File: src/rtl/mouse_packet_decoder_if.sv
// Byte-in / decoded-packet-out bundle between the PS/2 byte receiver, the
// mouse packet decoder and the display logic.
interface mouse_packet_decoder_if #(
    parameter int XW = 10,
    parameter int YW = 9
);
    logic [7:0]    i_byte;
    logic          i_byte_valid;
    logic [2:0]    o_buttons;
    logic [8:0]    o_dx;
    logic [8:0]    o_dy;
    logic          o_packet_valid;
    logic [XW-1:0] o_cursor_x;
    logic [YW-1:0] o_cursor_y;
    logic          o_sync_err;
    logic          o_timeout;

    modport master (
        output i_byte, i_byte_valid,
        input  o_buttons, o_dx, o_dy, o_packet_valid,
        input  o_cursor_x, o_cursor_y, o_sync_err, o_timeout
    );

    modport slave (
        input  i_byte, i_byte_valid,
        output o_buttons, o_dx, o_dy, o_packet_valid,
        output o_cursor_x, o_cursor_y, o_sync_err, o_timeout
    );
endinterface

File: src/rtl/mouse_packet_decoder.sv
// Assembles 3-byte PS/2 mouse packets, decodes buttons and 9-bit deltas,
// and tracks a clamped on-screen cursor position.
module mouse_packet_decoder #(
    parameter int SCREEN_W       = 640,
    parameter int SCREEN_H       = 480,
    parameter int INIT_X         = 320,
    parameter int INIT_Y         = 240,
    parameter int TIMEOUT_CYCLES = 2000
) (
    input  logic                  i_driver_clk,
    input  logic                  rst_n,
    mouse_packet_decoder_if.slave bus
);
    localparam int XW = $clog2(SCREEN_W);
    localparam int YW = $clog2(SCREEN_H);
    localparam int TW = $clog2(TIMEOUT_CYCLES + 1);
    localparam int MW = (XW > YW) ? XW : YW;
    localparam int CW = ((MW > 9) ? MW : 9) + 2;

    localparam logic [TW-1:0] T_LAST = TW'(TIMEOUT_CYCLES - 1);
    localparam logic [CW-1:0] X_MAX  = CW'(SCREEN_W - 1);
    localparam logic [CW-1:0] Y_MAX  = CW'(SCREEN_H - 1);

    typedef enum logic [1:0] {
        WAIT_B0,
        WAIT_B1,
        WAIT_B2,
        UPDATE
    } state_t;

    state_t        state_q, state_d;
    logic          valid_prev_q;
    logic [TW-1:0] tcnt_q, tcnt_d;
    // Header byte minus its always-one sync bit: {yovf, xovf, ysign, xsign, btn[2:0]}
    logic [6:0]    hdr_q, hdr_d;
    logic [7:0]    b1_q, b1_d;
    logic [7:0]    b2_q, b2_d;
    logic [2:0]    buttons_q, buttons_d;
    logic [8:0]    dx_q, dx_d;
    logic [8:0]    dy_q, dy_d;
    logic          pv_q, pv_d;
    logic          sync_q, sync_d;
    logic          to_q, to_d;
    logic [XW-1:0] cx_q, cx_d;
    logic [YW-1:0] cy_q, cy_d;

    logic          rise;
    logic [8:0]    pkt_dx;
    logic [8:0]    pkt_dy;
    logic [CW-1:0] nx;
    logic [CW-1:0] ny;
    logic [XW-1:0] nx_clamped;
    logic [YW-1:0] ny_clamped;

    assign rise = bus.i_byte_valid & ~valid_prev_q;

    // Decode from the stored bytes; only committed to the outputs when leaving UPDATE.
    assign pkt_dx = hdr_q[5] ? 9'd0 : {hdr_q[3], b1_q};
    assign pkt_dy = hdr_q[6] ? 9'd0 : {hdr_q[4], b2_q};

    // Two's-complement sums in CW bits; the MSB is the sign of the result.
    assign nx = {{(CW-XW){1'b0}}, cx_q} + {{(CW-9){pkt_dx[8]}}, pkt_dx};
    assign ny = {{(CW-YW){1'b0}}, cy_q} - {{(CW-9){pkt_dy[8]}}, pkt_dy};

    always_comb begin
        nx_clamped = nx[XW-1:0];
        if (nx[CW-1]) begin
            nx_clamped = '0;
        end else if (nx > X_MAX) begin
            nx_clamped = X_MAX[XW-1:0];
        end
    end

    always_comb begin
        ny_clamped = ny[YW-1:0];
        if (ny[CW-1]) begin
            ny_clamped = '0;
        end else if (ny > Y_MAX) begin
            ny_clamped = Y_MAX[YW-1:0];
        end
    end

    always_comb begin
        state_d   = state_q;
        tcnt_d    = tcnt_q;
        hdr_d     = hdr_q;
        b1_d      = b1_q;
        b2_d      = b2_q;
        buttons_d = buttons_q;
        dx_d      = dx_q;
        dy_d      = dy_q;
        cx_d      = cx_q;
        cy_d      = cy_q;
        pv_d      = 1'b0;
        sync_d    = 1'b0;
        to_d      = 1'b0;

        case (state_q)
            WAIT_B0, UPDATE: begin
                tcnt_d = '0;
                if (state_q == UPDATE) begin
                    buttons_d = hdr_q[2:0];
                    dx_d      = pkt_dx;
                    dy_d      = pkt_dy;
                    cx_d      = nx_clamped;
                    cy_d      = ny_clamped;
                    pv_d      = 1'b1;
                    state_d   = WAIT_B0;
                end
                // A fresh strobe edge here starts the next packet without loss.
                if (rise) begin
                    if (bus.i_byte[3]) begin
                        hdr_d   = {bus.i_byte[7:4], bus.i_byte[2:0]};
                        state_d = WAIT_B1;
                    end else begin
                        sync_d  = 1'b1;
                    end
                end
            end

            WAIT_B1: begin
                if (rise) begin
                    b1_d    = bus.i_byte;
                    tcnt_d  = '0;
                    state_d = WAIT_B2;
                end else if (tcnt_q == T_LAST) begin
                    hdr_d   = '0;
                    tcnt_d  = '0;
                    to_d    = 1'b1;
                    state_d = WAIT_B0;
                end else begin
                    tcnt_d  = tcnt_q + 1'b1;
                end
            end

            WAIT_B2: begin
                if (rise) begin
                    b2_d    = bus.i_byte;
                    tcnt_d  = '0;
                    state_d = UPDATE;
                end else if (tcnt_q == T_LAST) begin
                    hdr_d   = '0;
                    b1_d    = '0;
                    tcnt_d  = '0;
                    to_d    = 1'b1;
                    state_d = WAIT_B0;
                end else begin
                    tcnt_d  = tcnt_q + 1'b1;
                end
            end

            default: begin
                tcnt_d  = '0;
                state_d = WAIT_B0;
            end
        endcase
    end

    always_ff @(posedge i_driver_clk or negedge rst_n) begin
        if (!rst_n) begin
            state_q      <= WAIT_B0;
            valid_prev_q <= 1'b0;
            tcnt_q       <= '0;
            hdr_q        <= '0;
            b1_q         <= '0;
            b2_q         <= '0;
            buttons_q    <= '0;
            dx_q         <= '0;
            dy_q         <= '0;
            pv_q         <= 1'b0;
            sync_q       <= 1'b0;
            to_q         <= 1'b0;
            cx_q         <= XW'(INIT_X);
            cy_q         <= YW'(INIT_Y);
        end else begin
            state_q      <= state_d;
            valid_prev_q <= bus.i_byte_valid;
            tcnt_q       <= tcnt_d;
            hdr_q        <= hdr_d;
            b1_q         <= b1_d;
            b2_q         <= b2_d;
            buttons_q    <= buttons_d;
            dx_q         <= dx_d;
            dy_q         <= dy_d;
            pv_q         <= pv_d;
            sync_q       <= sync_d;
            to_q         <= to_d;
            cx_q         <= cx_d;
            cy_q         <= cy_d;
        end
    end

    assign bus.o_buttons      = buttons_q;
    assign bus.o_dx           = dx_q;
    assign bus.o_dy           = dy_q;
    assign bus.o_packet_valid = pv_q;
    assign bus.o_cursor_x     = cx_q;
    assign bus.o_cursor_y     = cy_q;
    assign bus.o_sync_err     = sync_q;
    assign bus.o_timeout      = to_q;
endmodule

File: src/flat_wrapper.sv
// flat-port wrapper written by rule: the top's interface ports become plain ports
module mouse_packet_decoder_flat 
#(
    parameter int SCREEN_W       = 640,
    parameter int SCREEN_H       = 480,
    parameter int INIT_X         = 320,
    parameter int INIT_Y         = 240,
    parameter int TIMEOUT_CYCLES = 2000
)
  (i_driver_clk, rst_n, bus_i_byte, bus_i_byte_valid, bus_o_buttons, bus_o_dx, bus_o_dy, bus_o_packet_valid, bus_o_cursor_x, bus_o_cursor_y, bus_o_sync_err, bus_o_timeout);
  mouse_packet_decoder_if #(.XW(10), .YW(9)) bus_i ();
  input  logic i_driver_clk;
  input  logic rst_n;
  input wire logic [$bits(bus_i.i_byte)-1:0] bus_i_byte;
  input wire logic [$bits(bus_i.i_byte_valid)-1:0] bus_i_byte_valid;
  output wire logic [$bits(bus_i.o_buttons)-1:0] bus_o_buttons;
  output wire logic [$bits(bus_i.o_dx)-1:0] bus_o_dx;
  output wire logic [$bits(bus_i.o_dy)-1:0] bus_o_dy;
  output wire logic [$bits(bus_i.o_packet_valid)-1:0] bus_o_packet_valid;
  output wire logic [$bits(bus_i.o_cursor_x)-1:0] bus_o_cursor_x;
  output wire logic [$bits(bus_i.o_cursor_y)-1:0] bus_o_cursor_y;
  output wire logic [$bits(bus_i.o_sync_err)-1:0] bus_o_sync_err;
  output wire logic [$bits(bus_i.o_timeout)-1:0] bus_o_timeout;
  assign bus_i.i_byte = bus_i_byte;
  assign bus_i.i_byte_valid = bus_i_byte_valid;
  assign bus_o_buttons = bus_i.o_buttons;
  assign bus_o_dx = bus_i.o_dx;
  assign bus_o_dy = bus_i.o_dy;
  assign bus_o_packet_valid = bus_i.o_packet_valid;
  assign bus_o_cursor_x = bus_i.o_cursor_x;
  assign bus_o_cursor_y = bus_i.o_cursor_y;
  assign bus_o_sync_err = bus_i.o_sync_err;
  assign bus_o_timeout = bus_i.o_timeout;
  mouse_packet_decoder #(.SCREEN_W(SCREEN_W), .SCREEN_H(SCREEN_H), .INIT_X(INIT_X), .INIT_Y(INIT_Y), .TIMEOUT_CYCLES(TIMEOUT_CYCLES)) u_core (.i_driver_clk(i_driver_clk), .rst_n(rst_n), .bus(bus_i));
endmodule
File: config.mk
export PLATFORM = ihp-sg13g2
export DESIGN_NAME = mouse_packet_decoder_flat
export DESIGN_NICKNAME = d
export VERILOG_FILES = /design/src/rtl/mouse_packet_decoder_if.sv /design/src/rtl/mouse_packet_decoder.sv /design/src/flat_wrapper.sv
export SDC_FILE = /design/constraint.sdc
export NUM_CORES = 1
export LEC_CHECK = 0
export ABC_AREA = 1
export BUFFER_PORTS_ARGS = -buffer_cell sg13g2_buf_1
export CAP_MARGIN = 20
export CORE_ASPECT_RATIO = 2
export CORE_MARGIN = 25
export CORE_UTILIZATION = 45
export DETAILED_ROUTE_END_ITERATION = 6
export GPL_TIMING_DRIVEN = 0
export HOLD_SLACK_MARGIN = 0.08
export PLACE_DENSITY = 0.74
export SYNTH_ARGS = -nofsm -noshare
export SYNTH_HDL_FRONTEND = slang
export SYNTH_SLANG_ARGS = --single-unit
File: constraint.sdc
create_clock -name i_driver_clk -period 3.7 [get_ports i_driver_clk]
set_input_delay 0.74 -clock i_driver_clk [delete_from_list [all_inputs] [get_ports i_driver_clk]]
set_output_delay 0.74 -clock i_driver_clk [all_outputs]
set_load 0.03 [all_outputs]
# Word level (Yosys, flattened, before mapping)
# Index checks and enable logic that the tools add are counted.
totals:
  register_bits: 80
  input_bits: 11
  word_cells: 73
classes:
  add_sub_neg: 3
  n_lt_le_gt_ge: 2
  eq_ne: 11
  muxes: 33
  bitwise_logic: 2
  n_reduce_logical: 8
ops:
  columns: ["cell", "n"]
  rows:
  - ["$mux W9", 4]
  - ["$mux W7", 4]
  - ["$mux W8", 3]
  - ["$mux W11", 2]
  - ["$pmux W11 S2", 1]
  - ["$mux W10", 2]
  - ["$pmux W8 S2", 1]
  - ["$pmux W7 S2", 1]
  - ["$add A11 B9 Y12", 1]
  - ["$gt A12 B10 Y1 const B", 1]
  - ["$gt A12 B9 Y1 const B", 1]
  - ["$mux W2", 6]
  - ["$add A11 B1 Y11 const B", 1]
  - ["$eq A11 B11 Y1 const B", 1]
  - ["$sub A10 B9 Y11", 1]
  - ["$mux W1", 8]
  - ["$ne A2 B1 Y1 const B", 4]
  - ["$reduce_and A4 Y1", 2]
  - ["$ne A2 B2 Y1 const B", 3]
  - ["$pmux W2 S3", 1]
  - ["$eq A2 B2 Y1 const B", 2]
  - ["$reduce_and A2 Y1", 2]
  - ["$reduce_or A2 Y1", 2]
  - ["$eq A2 B1 Y1 const B", 1]
  - ["other kinds (4)", 4]

# Longest topological paths before layout
# Gate-level depths: netlist (run 1).
depth:
  word_depth: 5
  depth_mapped: 22
  ltp_nobuf: 22

# Least setup slack after synthesis (run 1)
# OpenSTA, ideal clock, no wires.
synth_timing:
  kind: "input to register"
  from: "in bus_i_byte_valid"
  to: "reg u_core.hdr_q[4]"
  setup_ns: 0.130
  arrival_ns: 1.528
  t_required_ns: 3.570
  setup_slack_ns: 2.042
  path_stages: 7
  path_buffers: 1
  path_cell_list: "nor2b_1 -> nor2_1 -> inv_1 -> o21ai_1 -> buf_1 -> nand3_1 -> o21ai_1"
synth_between:
  elab_chain_len: 3
  word_cells_on_any_way: 4
  cone_classes: "2 x eq/ne; 1 x bitwise; 1 x reduce/logical"
synth_rtl:
  columns: ["element", "line_no", "rtl"]
  rows:
  - ["start: declaration", "flat_wrapper.sv:15", "input wire logic [$bits(bus_i.i_byte_valid)-1:0] bus_i_byte_valid;"]
  - ["$and A1 B1 Y1 *", "mouse_packet_decoder.sv:55", "assign rise = bus.i_byte_valid & ~valid_prev_q;"]
  - ["$ne A2 B1 Y1 (no source line) / $ne A2 B2 Y1 (equally long branches)", null, null]
  - ["$reduce_and A4 Y1 (no source line) *", null, null]
  - ["end signal: assignment", "mouse_packet_decoder.sv:179", "hdr_q <= hdr_d;"]
  - ["end: declaration", "mouse_packet_decoder.sv:35", "logic [6:0] hdr_q, hdr_d;"]
# Mark *: on every way between the ends. The rest lies on a longest branch, timed or not.
# A chain may end at the register's enable or synchronous reset.

# Final worst setup path (run 1)
layout_timing:
  from: "reg u_core.hdr_q[6]"
  to: "reg u_core.cy_q[0], in the netlist u_core.bus.o_cursor_y[0]"
layout_between:
  elab_chain_len: 5
layout_rtl:
  columns: ["element", "line_no", "rtl"]
  rows:
  - ["$mux W9 *", "mouse_packet_decoder.sv:59", "assign pkt_dy = hdr_q[6] ? 9'd0 : {hdr_q[4], b2_q};"]
  - ["$sub A10 B9 Y11 *", "mouse_packet_decoder.sv:63", "assign ny = {{(CW-YW){1'b0}}, cy_q} - {{(CW-9){pkt_dy[8]}}, pkt_dy};"]
  - ["$gt A12 B9 Y1", "mouse_packet_decoder.sv:78", "end else if (ny > Y_MAX) begin"]
  - ["$mux W9", "mouse_packet_decoder.sv:78", null]
  - ["$mux W9 *", "mouse_packet_decoder.sv:76", "if (ny[CW-1]) begin"]
  - ["end signal: assignment", "mouse_packet_decoder.sv:174", "cy_q <= YW'(INIT_Y);"]
  - ["end signal: assignment", "mouse_packet_decoder.sv:189", "cy_q <= cy_d;"]
  - ["end: declaration", "mouse_packet_decoder.sv:45", "logic [YW-1:0] cy_q, cy_d;"]
# Marks and branches as above.

==> results of run 1 <==
==> registers in the layout (all words and copies together) (netlist names) <==
register                   count
u_core.tcnt_q                 11
u_core.bus.o_cursor_x         10
u_core.bus.o_cursor_y          9
u_core.bus.o_dx                9
u_core.bus.o_dy                9
u_core.b1_q                    8
u_core.b2_q                    8
u_core.hdr_q                   7
u_core.bus.o_buttons           3
u_core.state_q                 2
u_core.bus.o_packet_valid      1
u_core.bus.o_sync_err          1
u_core.bus.o_timeout           1
u_core.valid_prev_q            1
==> worst max-delay path, delay by kind of cell, from the launching register on <==
kind / cells / cell delay [ns]
XOR/XNOR: 1 / 0.14
buffers and inverters: 2 / 0.21
AND/OR/NAND/NOR: 15 / 1.10
flip-flops: 1 / 0.20
AO/OA/AOI/OAI: 2 / 0.37
==> synthesized netlist by cell type (2+ instances only) <==
library cell   n  area (µm²)
xnor2_1       23         334
a22oi_1        2        21.7
nor2b_1        4        36.3
nand3_1       32         290
nor3_1        12         109
nand4_1        2        21.8
nand3b_1       2        25.4
mux2_1        15         272
dfrbpq_1      80        3920
a21oi_1       14         127
nand2_1       93         675
xor2_1         7         102
buf_1          7        50.8
nand2b_1       4        36.3
nand2_2       24         261
inv_1         49         267
o21ai_1       34         308
nor2_1        41         298
==> how the worst max path moves through the flow <==
stage | slack [ns] | startpoint | cells past startpoint | to
after floorplan | 2.04 | bus_i_byte_valid | 7 | u_core.hdr_q[4]
after global placement | 0.84 | rst_n | 1 | u_core.tcnt_q[2]
after detailed placement | 1.58 | u_core.hdr_q[6] | 20 | u_core.bus.o_cursor_y[0]
after CTS | 1.57 | u_core.hdr_q[6] | 20 | u_core.bus.o_cursor_y[0]
after global routing | 1.31 | u_core.hdr_q[6] | 20 | u_core.bus.o_cursor_y[0]
final | 1.57 | u_core.hdr_q[6] | 20 | u_core.bus.o_cursor_y[0]
==> logic make-up after synthesis <==
family | share of synthesized area
compound gates | 0.0628
xor+xnor | 0.0599
buf+inv | 0.0559
flops | 0.539
mux | 0.0374
simple gates | 0.245
==> power groups by stage <==
stage                     registers (W)  clock network (W)  logic [W]
final                           0.00171           0.000918    0.00139
after CTS                       0.00172           0.000929    0.00141
after global routing            0.00174           0.000963    0.00154
after detailed placement        0.00173                  0    0.00140
after global placement          0.00172                  0    0.00133
after floorplan                 0.00182                  0   0.000928
==> placed cells by master (no fill, tap or decap) <==
| cell | n |
|---|---|
| buf_16 | 17 |
| inv_1 | 49 |
| nor4_1 | 1 |
| nor3_1 | 12 |
| buf_4 | 1 |
| nand3_1 | 32 |
| inv_8 | 1 |
| xnor2_1 | 23 |
| nand2_2 | 24 |
| nand3b_1 | 2 |
| a21oi_1 | 14 |
| nor2_1 | 41 |
| nand2b_1 | 4 |
| a22oi_1 | 2 |
| inv_4 | 1 |
| buf_1 | 86 |
| nand2_1 | 93 |
| buf_8 | 1 |
| xor2_1 | 7 |
| nor2b_1 | 4 |
| o21ai_1 | 34 |
| nand4_1 | 2 |
| and2_1 | 1 |
| dfrbpq_1 | 80 |
| nor2_2 | 1 |
| mux2_1 | 15 |
==> per-stage QoR <==
stage                     hold WS (ns)  instances   util
after CTS                        0.279        548  0.542
after floorplan                  0.246        452      -
after detailed placement         0.270        531  0.495
after global placement           0.256        505  0.483
final                            0.276        548  0.542
after global routing             0.295        548  0.542
==> final cells by class <==
type                    count  area [µm²]
fillers                   899        7260
flip-flops and latches     80        3920
multi-input cells         312        2950
clock buffers              17         749
repair buffers             79         573
inverters                  51         296
plain buffers               9         111
==> routing by layer <==
layer	global-route usage	vias to the layer above
Metal5	0	-
Metal4	0.00512	0
Metal3	0.0819	140
Metal2	0.191	1547
Metal1	-	1711
==> flow_summary.ini, run 1 <==
[run_status]
status = complete, but fails checks
violations = max-fanout violations

[cts]
clk_path_buf_depth = 2
cts.sinks = 80
cts_setup_buffers = 0
cts_root_buf = buf_8
htree_levels = 4
insertion_delay_ns = 0.30
clk_pin_slew_ns = 0.03
post_cts_resized = 0
cts_tree = built
numCtsBuffers = 17
holdBufCountCts = 0

[sta]
worstMarginPinSlew_ns = 0.373
period_needed_ns = 2.13
drv_fanout = 1
rsz0062_at_grt = no
totalNegativeSetupSlack_ns = 0
fin_ws_ns = 1.57
setup_viol = 0
fmax_mhz = 469
period_share = 0.577
hold_viol_final = 0
clock_skew_ns = 0.00640
relSlewSlack = 0.851
drv_slew = 0

[layout]
design_area_um2 = 8600
area_growth_syn_to_layout_pct = 18.2
final_nets = 561
drive_gt1_frac = 0.0839
diodes = 0

[grt]
grt_max_degree = 17
grtUsageTotal = 0.0658
grt_pass1_vias = 3263
antenna_found_initial = 0
grt-ovfl-total = 0
grt_pass1_wl_mm = 22.6

[floorplanning]
ioPinCount = 54
taps = 0
num_rows = 47
die_area_um2 = 32100
die_w_um = 140
start_util = 0.459
dieHeight_um = 230
core_area_um2 = 15900

[power]
leakage_nw = 501
p_total_w = 0.00403
switching_power_w = 0.00127
ir_worst_vdd_mv = 2.39
p_per_area_nw_per_um2 = 468
seq_power_share = 0.426
p_int_w = 0.00275
comb_power_share = 0.346
clkPwrFrac = 0.228
swShare = 0.316

[setup_path]
start_kind = flop
criticalPathCategory = flop to flop
cpMaxStageDelayCell = a21oi_1
worstPathArrival_ns = 2.31
ff2ff_setup_slack_ns = 1.57
worstPathRequired_ns = 3.87
cp_common_cell = nand2_1
path_max_fanout = 8
r2r-start = u_core.hdr_q[6]
worstRegToRegCells = 20
crit_path_max_incr_delay_ns = 0.30
worstReg2RegEnd = u_core.bus.o_cursor_y[0]
crit_path_end_kind = flop
path_cells = inv_4 -> buf_1 -> nand2_2 -> xnor2_1 -> nand2_1 -> o21ai_1 -> nand2_1 -> nand2_1 -> nand2_1 -> nand2_2 -> nand2_1 -> nand2_2 -> nand2_1 -> nand2_2 -> nand2_1 -> nand3b_1 -> nand2_2 -> a21oi_1 -> nand2_1 -> nand2_1

[place]
placed_area_um2 = 7850
port_buffers = 53
place_ws_ns = 1.58
place.gp.congestion = 0.507
place_hpwl_mm = 11.8

[hold_path]
min_path_cells = 1
hold_class = flop to flop
min_from = u_core.tcnt_q[0]
hold-path-endpoint = u_core.tcnt_q[0]

[synthesis]
synth_fp_nets = 463
synth-seq-area-share = 0.539
synthCells = 452
yosys_most_used_dff = dfrbpq_1
synth.distinct_cells = 25
netlist_area_um2 = 7270
synth.yosys.warnings = 1
yosys_register_bits = 80
syn_avg_cell_area_um2 = 16.1

[route]
wl_mm = 14.7
route.metal4.wl_mm = 1.13
antenna_left = 0
firstDrtPassIters = 5
vias = 3398
via_per_inst = 6.20
dr_wl_metal3_mm = 5.34
wl_metal2_mm = 8.28
drt_iter0_drc = 194
drcViolationCount = 0
top_layer = Metal4
wl_per_cell_um = 26.9

[job]
drv_cap = 0
Power figures use the tool's default switching activity.
==> run 2, diff against run 1 <==
Settings changed: PLACE_DENSITY 0.74 to 0.77.
Clock period 3.7 ns to 1.7 ns, I/O delays scaled along.
==> run 2 against run 1 <==
  * The flow finishes with violations (max-fanout violations, negative setup slack)
  * Combinational power rose to 3.4 times the previous value
  * Sequential power rose by 120%
  * Wire length rose by 21%
  * Largest power group is now combinational logic
  * Sequential cell count did not move
  * Highest routed layer unchanged
  * First-iteration DRC count rose by 64%
  * Clock skew rose by 0.0012 ns
  * Cell count rose by 21%
  * Clock power rose by 120%
  * Setup slack got worse by 1.8 ns
  * Via count rose by 21%
==> flow_summary.ini, run 2 (synthesis gave the netlist of run 1 again) <==
[floorplanning]
dieHeight_um = 230
num_rows = 47
die_w_um = 140
start_util = 0.459
taps = 0
core_area_um2 = 15900
ioPinCount = 54
die_area_um2 = 32100

[grt]
grt_pass1_wl_mm = 27.0
antenna_found_initial = 0
grt_max_degree = 17
grtUsageTotal = 0.0783
grt-ovfl-total = 0
grt_pass1_vias = 3785

[setup_path]
path_cells = inv_8 -> nand3_1 -> o21ai_1 -> buf_1 -> nand2_2 -> nand2_2 -> nand2_2 -> nand2_2 -> nand2_2 -> nand2_2 -> nand2_2 -> nand2_2 -> nand3_1 -> nand2_2 -> xor2_1 -> nand3b_1 -> nand2_2 -> buf_8 -> nand2_2 -> a21oi_2
worstRegToRegCells = 20
crit_path_end_kind = flop
worstPathArrival_ns = 2.11
critPathBufInv = 3
ff2ff_setup_slack_ns = -0.24
cp_common_cell = nand2_2
worstReg2RegEnd = u_core.bus.o_cursor_x[6]
crit_path_max_incr_delay_ns = 0.23
r2r-start = u_core.hdr_q[5]
criticalPathCategory = flop to flop
start_kind = flop
cpMaxStageDelayCell = dfrbpq_2
path_max_fanout = 6
worstPathRequired_ns = 1.87
crit_family = simple AND/OR/NAND/NOR gates

[layout]
area_growth_syn_to_layout_pct = 32.9
final_common_cell = buf_1
diodes = 0
largest_reg_flops = 11
design_area_um2 = 9660
final_cell_mix = buf_1, dfrbpq_1, nand2_1
registers.top_by_ff_count = u_core.tcnt_q
final_nets = 677
drive_gt1_frac = 0.146

[place]
place_hpwl_mm = 12.0
placed_area_um2 = 7840
place.gp.congestion = 0.505
port_buffers = 53

[hold_path]
min_path_cells = 1
hold_class = input pin to flop
min_from = bus_i_byte_valid
hold-path-endpoint = u_core.valid_prev_q

[sta]
totalNegativeSetupSlack_ns = -3.60
relSlewSlack = 0.890
clock_skew_ns = 0.00762
setup_viol = 19
period_needed_ns = 1.94
rsz0062_at_grt = yes
period_share = 1.14
drv_fanout = 1
drv_slew = 0
fin_ws_ns = -0.239
worstMarginPinSlew_ns = 0.276
hold_viol_final = 0
fmax_mhz = 516

[route]
firstDrtPassIters = 4
wl_mm = 17.8
via_per_inst = 6.17
wl_per_cell_um = 26.8
drcViolationCount = 0
antenna_left = 0
vias = 4100
drt_iter0_drc = 318

[cts]
cts_tree = built
clk_path_buf_depth = 2
numCtsBuffers = 17
clk_pin_slew_ns = 0.03
cts.sinks = 80
holdBufCountCts = 0
cts_root_buf = buf_8
htree_levels = 4
insertion_delay_ns = 0.30

[power]
p_per_area_nw_per_um2 = 1080
ir_worst_vdd_mv = 6.61
leakage_nw = 464

[run_status]
violations = max-fanout violations, negative setup slack
status = complete, but fails checks

[job]
drv_cap = 0
==> run 2: cell count changes in the layout (fill, tap and decap cells not counted), sizes merged <==
cell,previous run,this run
buf,105,221
==> run 2: how the worst max path moves through the flow <==
stage | cells past startpoint | slack (ns) | startpoint | to
4_1_cts | 22 | -0.09 | u_core.hdr_q[6] | u_core.bus.o_cursor_y[1]
6_report | 20 | -0.24 | u_core.hdr_q[5] | u_core.bus.o_cursor_x[6]
3_3_place_gp | 1 | -0.76 | rst_n | u_core.tcnt_q[2]
5_1_grt | 21 | -0.36 | u_core.hdr_q[5] | u_core.bus.o_cursor_x[1]
2_1_floorplan | 18 | 0.05 | u_core.bus.o_cursor_x[0] | u_core.bus.o_cursor_x[0]
3_5_place_dp | 20 | -0.41 | u_core.hdr_q[6] | u_core.bus.o_cursor_y[1]
==> run 2: stage by stage <==
| stage | hold WS [ns] | power (W) | setup WS [ns] | cells | utilization |
|---|---|---|---|---|---|
| floorplan | 0.246 | 0.00598 | 0.0461 | 452 | - |
| global placement | 0.256 | 0.00663 | -0.761 | 505 | 0.483 |
| detailed placement | 0.261 | 0.00681 | -0.405 | 530 | 0.494 |
| CTS | 0.124 | 0.00996 | -0.0892 | 650 | 0.601 |
| global route | 0.125 | 0.0110 | -0.362 | 664 | 0.609 |
| finish | 0.138 | 0.0104 | -0.239 | 664 | 0.609 |
==> run 2: final cells by class <==
cell class / instances / area [µm²]
Buffer: 8 / 65.3
Fill cell: 769 / 6200
Multi-Input combinational cell: 312 / 3090
Sequential cell: 80 / 3920
Clock buffer: 17 / 749
Inverter: 51 / 301
Timing Repair Buffer: 196 / 1530
==> run 2: layer usage <==
layer,routed length [µm],vias to the layer above,global-route usage
Metal1,-,1942,-
Metal2,9570,1868,0.237
Metal3,6000,290,0.0890
Metal4,2210,0,0.00776
Metal5,0,-,0
==> run 2: repair_timing <==
| action | in CTS | in global routing |
|---|---|---|
| setup endpoints to repair | 29 | 31 |
| setup buffers | 105 | 26 |
| gates resized for setup | 42 | 16 |
| pin swaps | 24 | 27 |
| gates cloned | 0 | 0 |
==> run 2: report_power, final <==
part / total (W) / internal [W] / switching, W
registers: 0.00376 / 0.00347 / 0.000296
logic: 0.00468 / 0.00202 / 0.00266
clock network: 0.00200 / 0.00141 / 0.000595
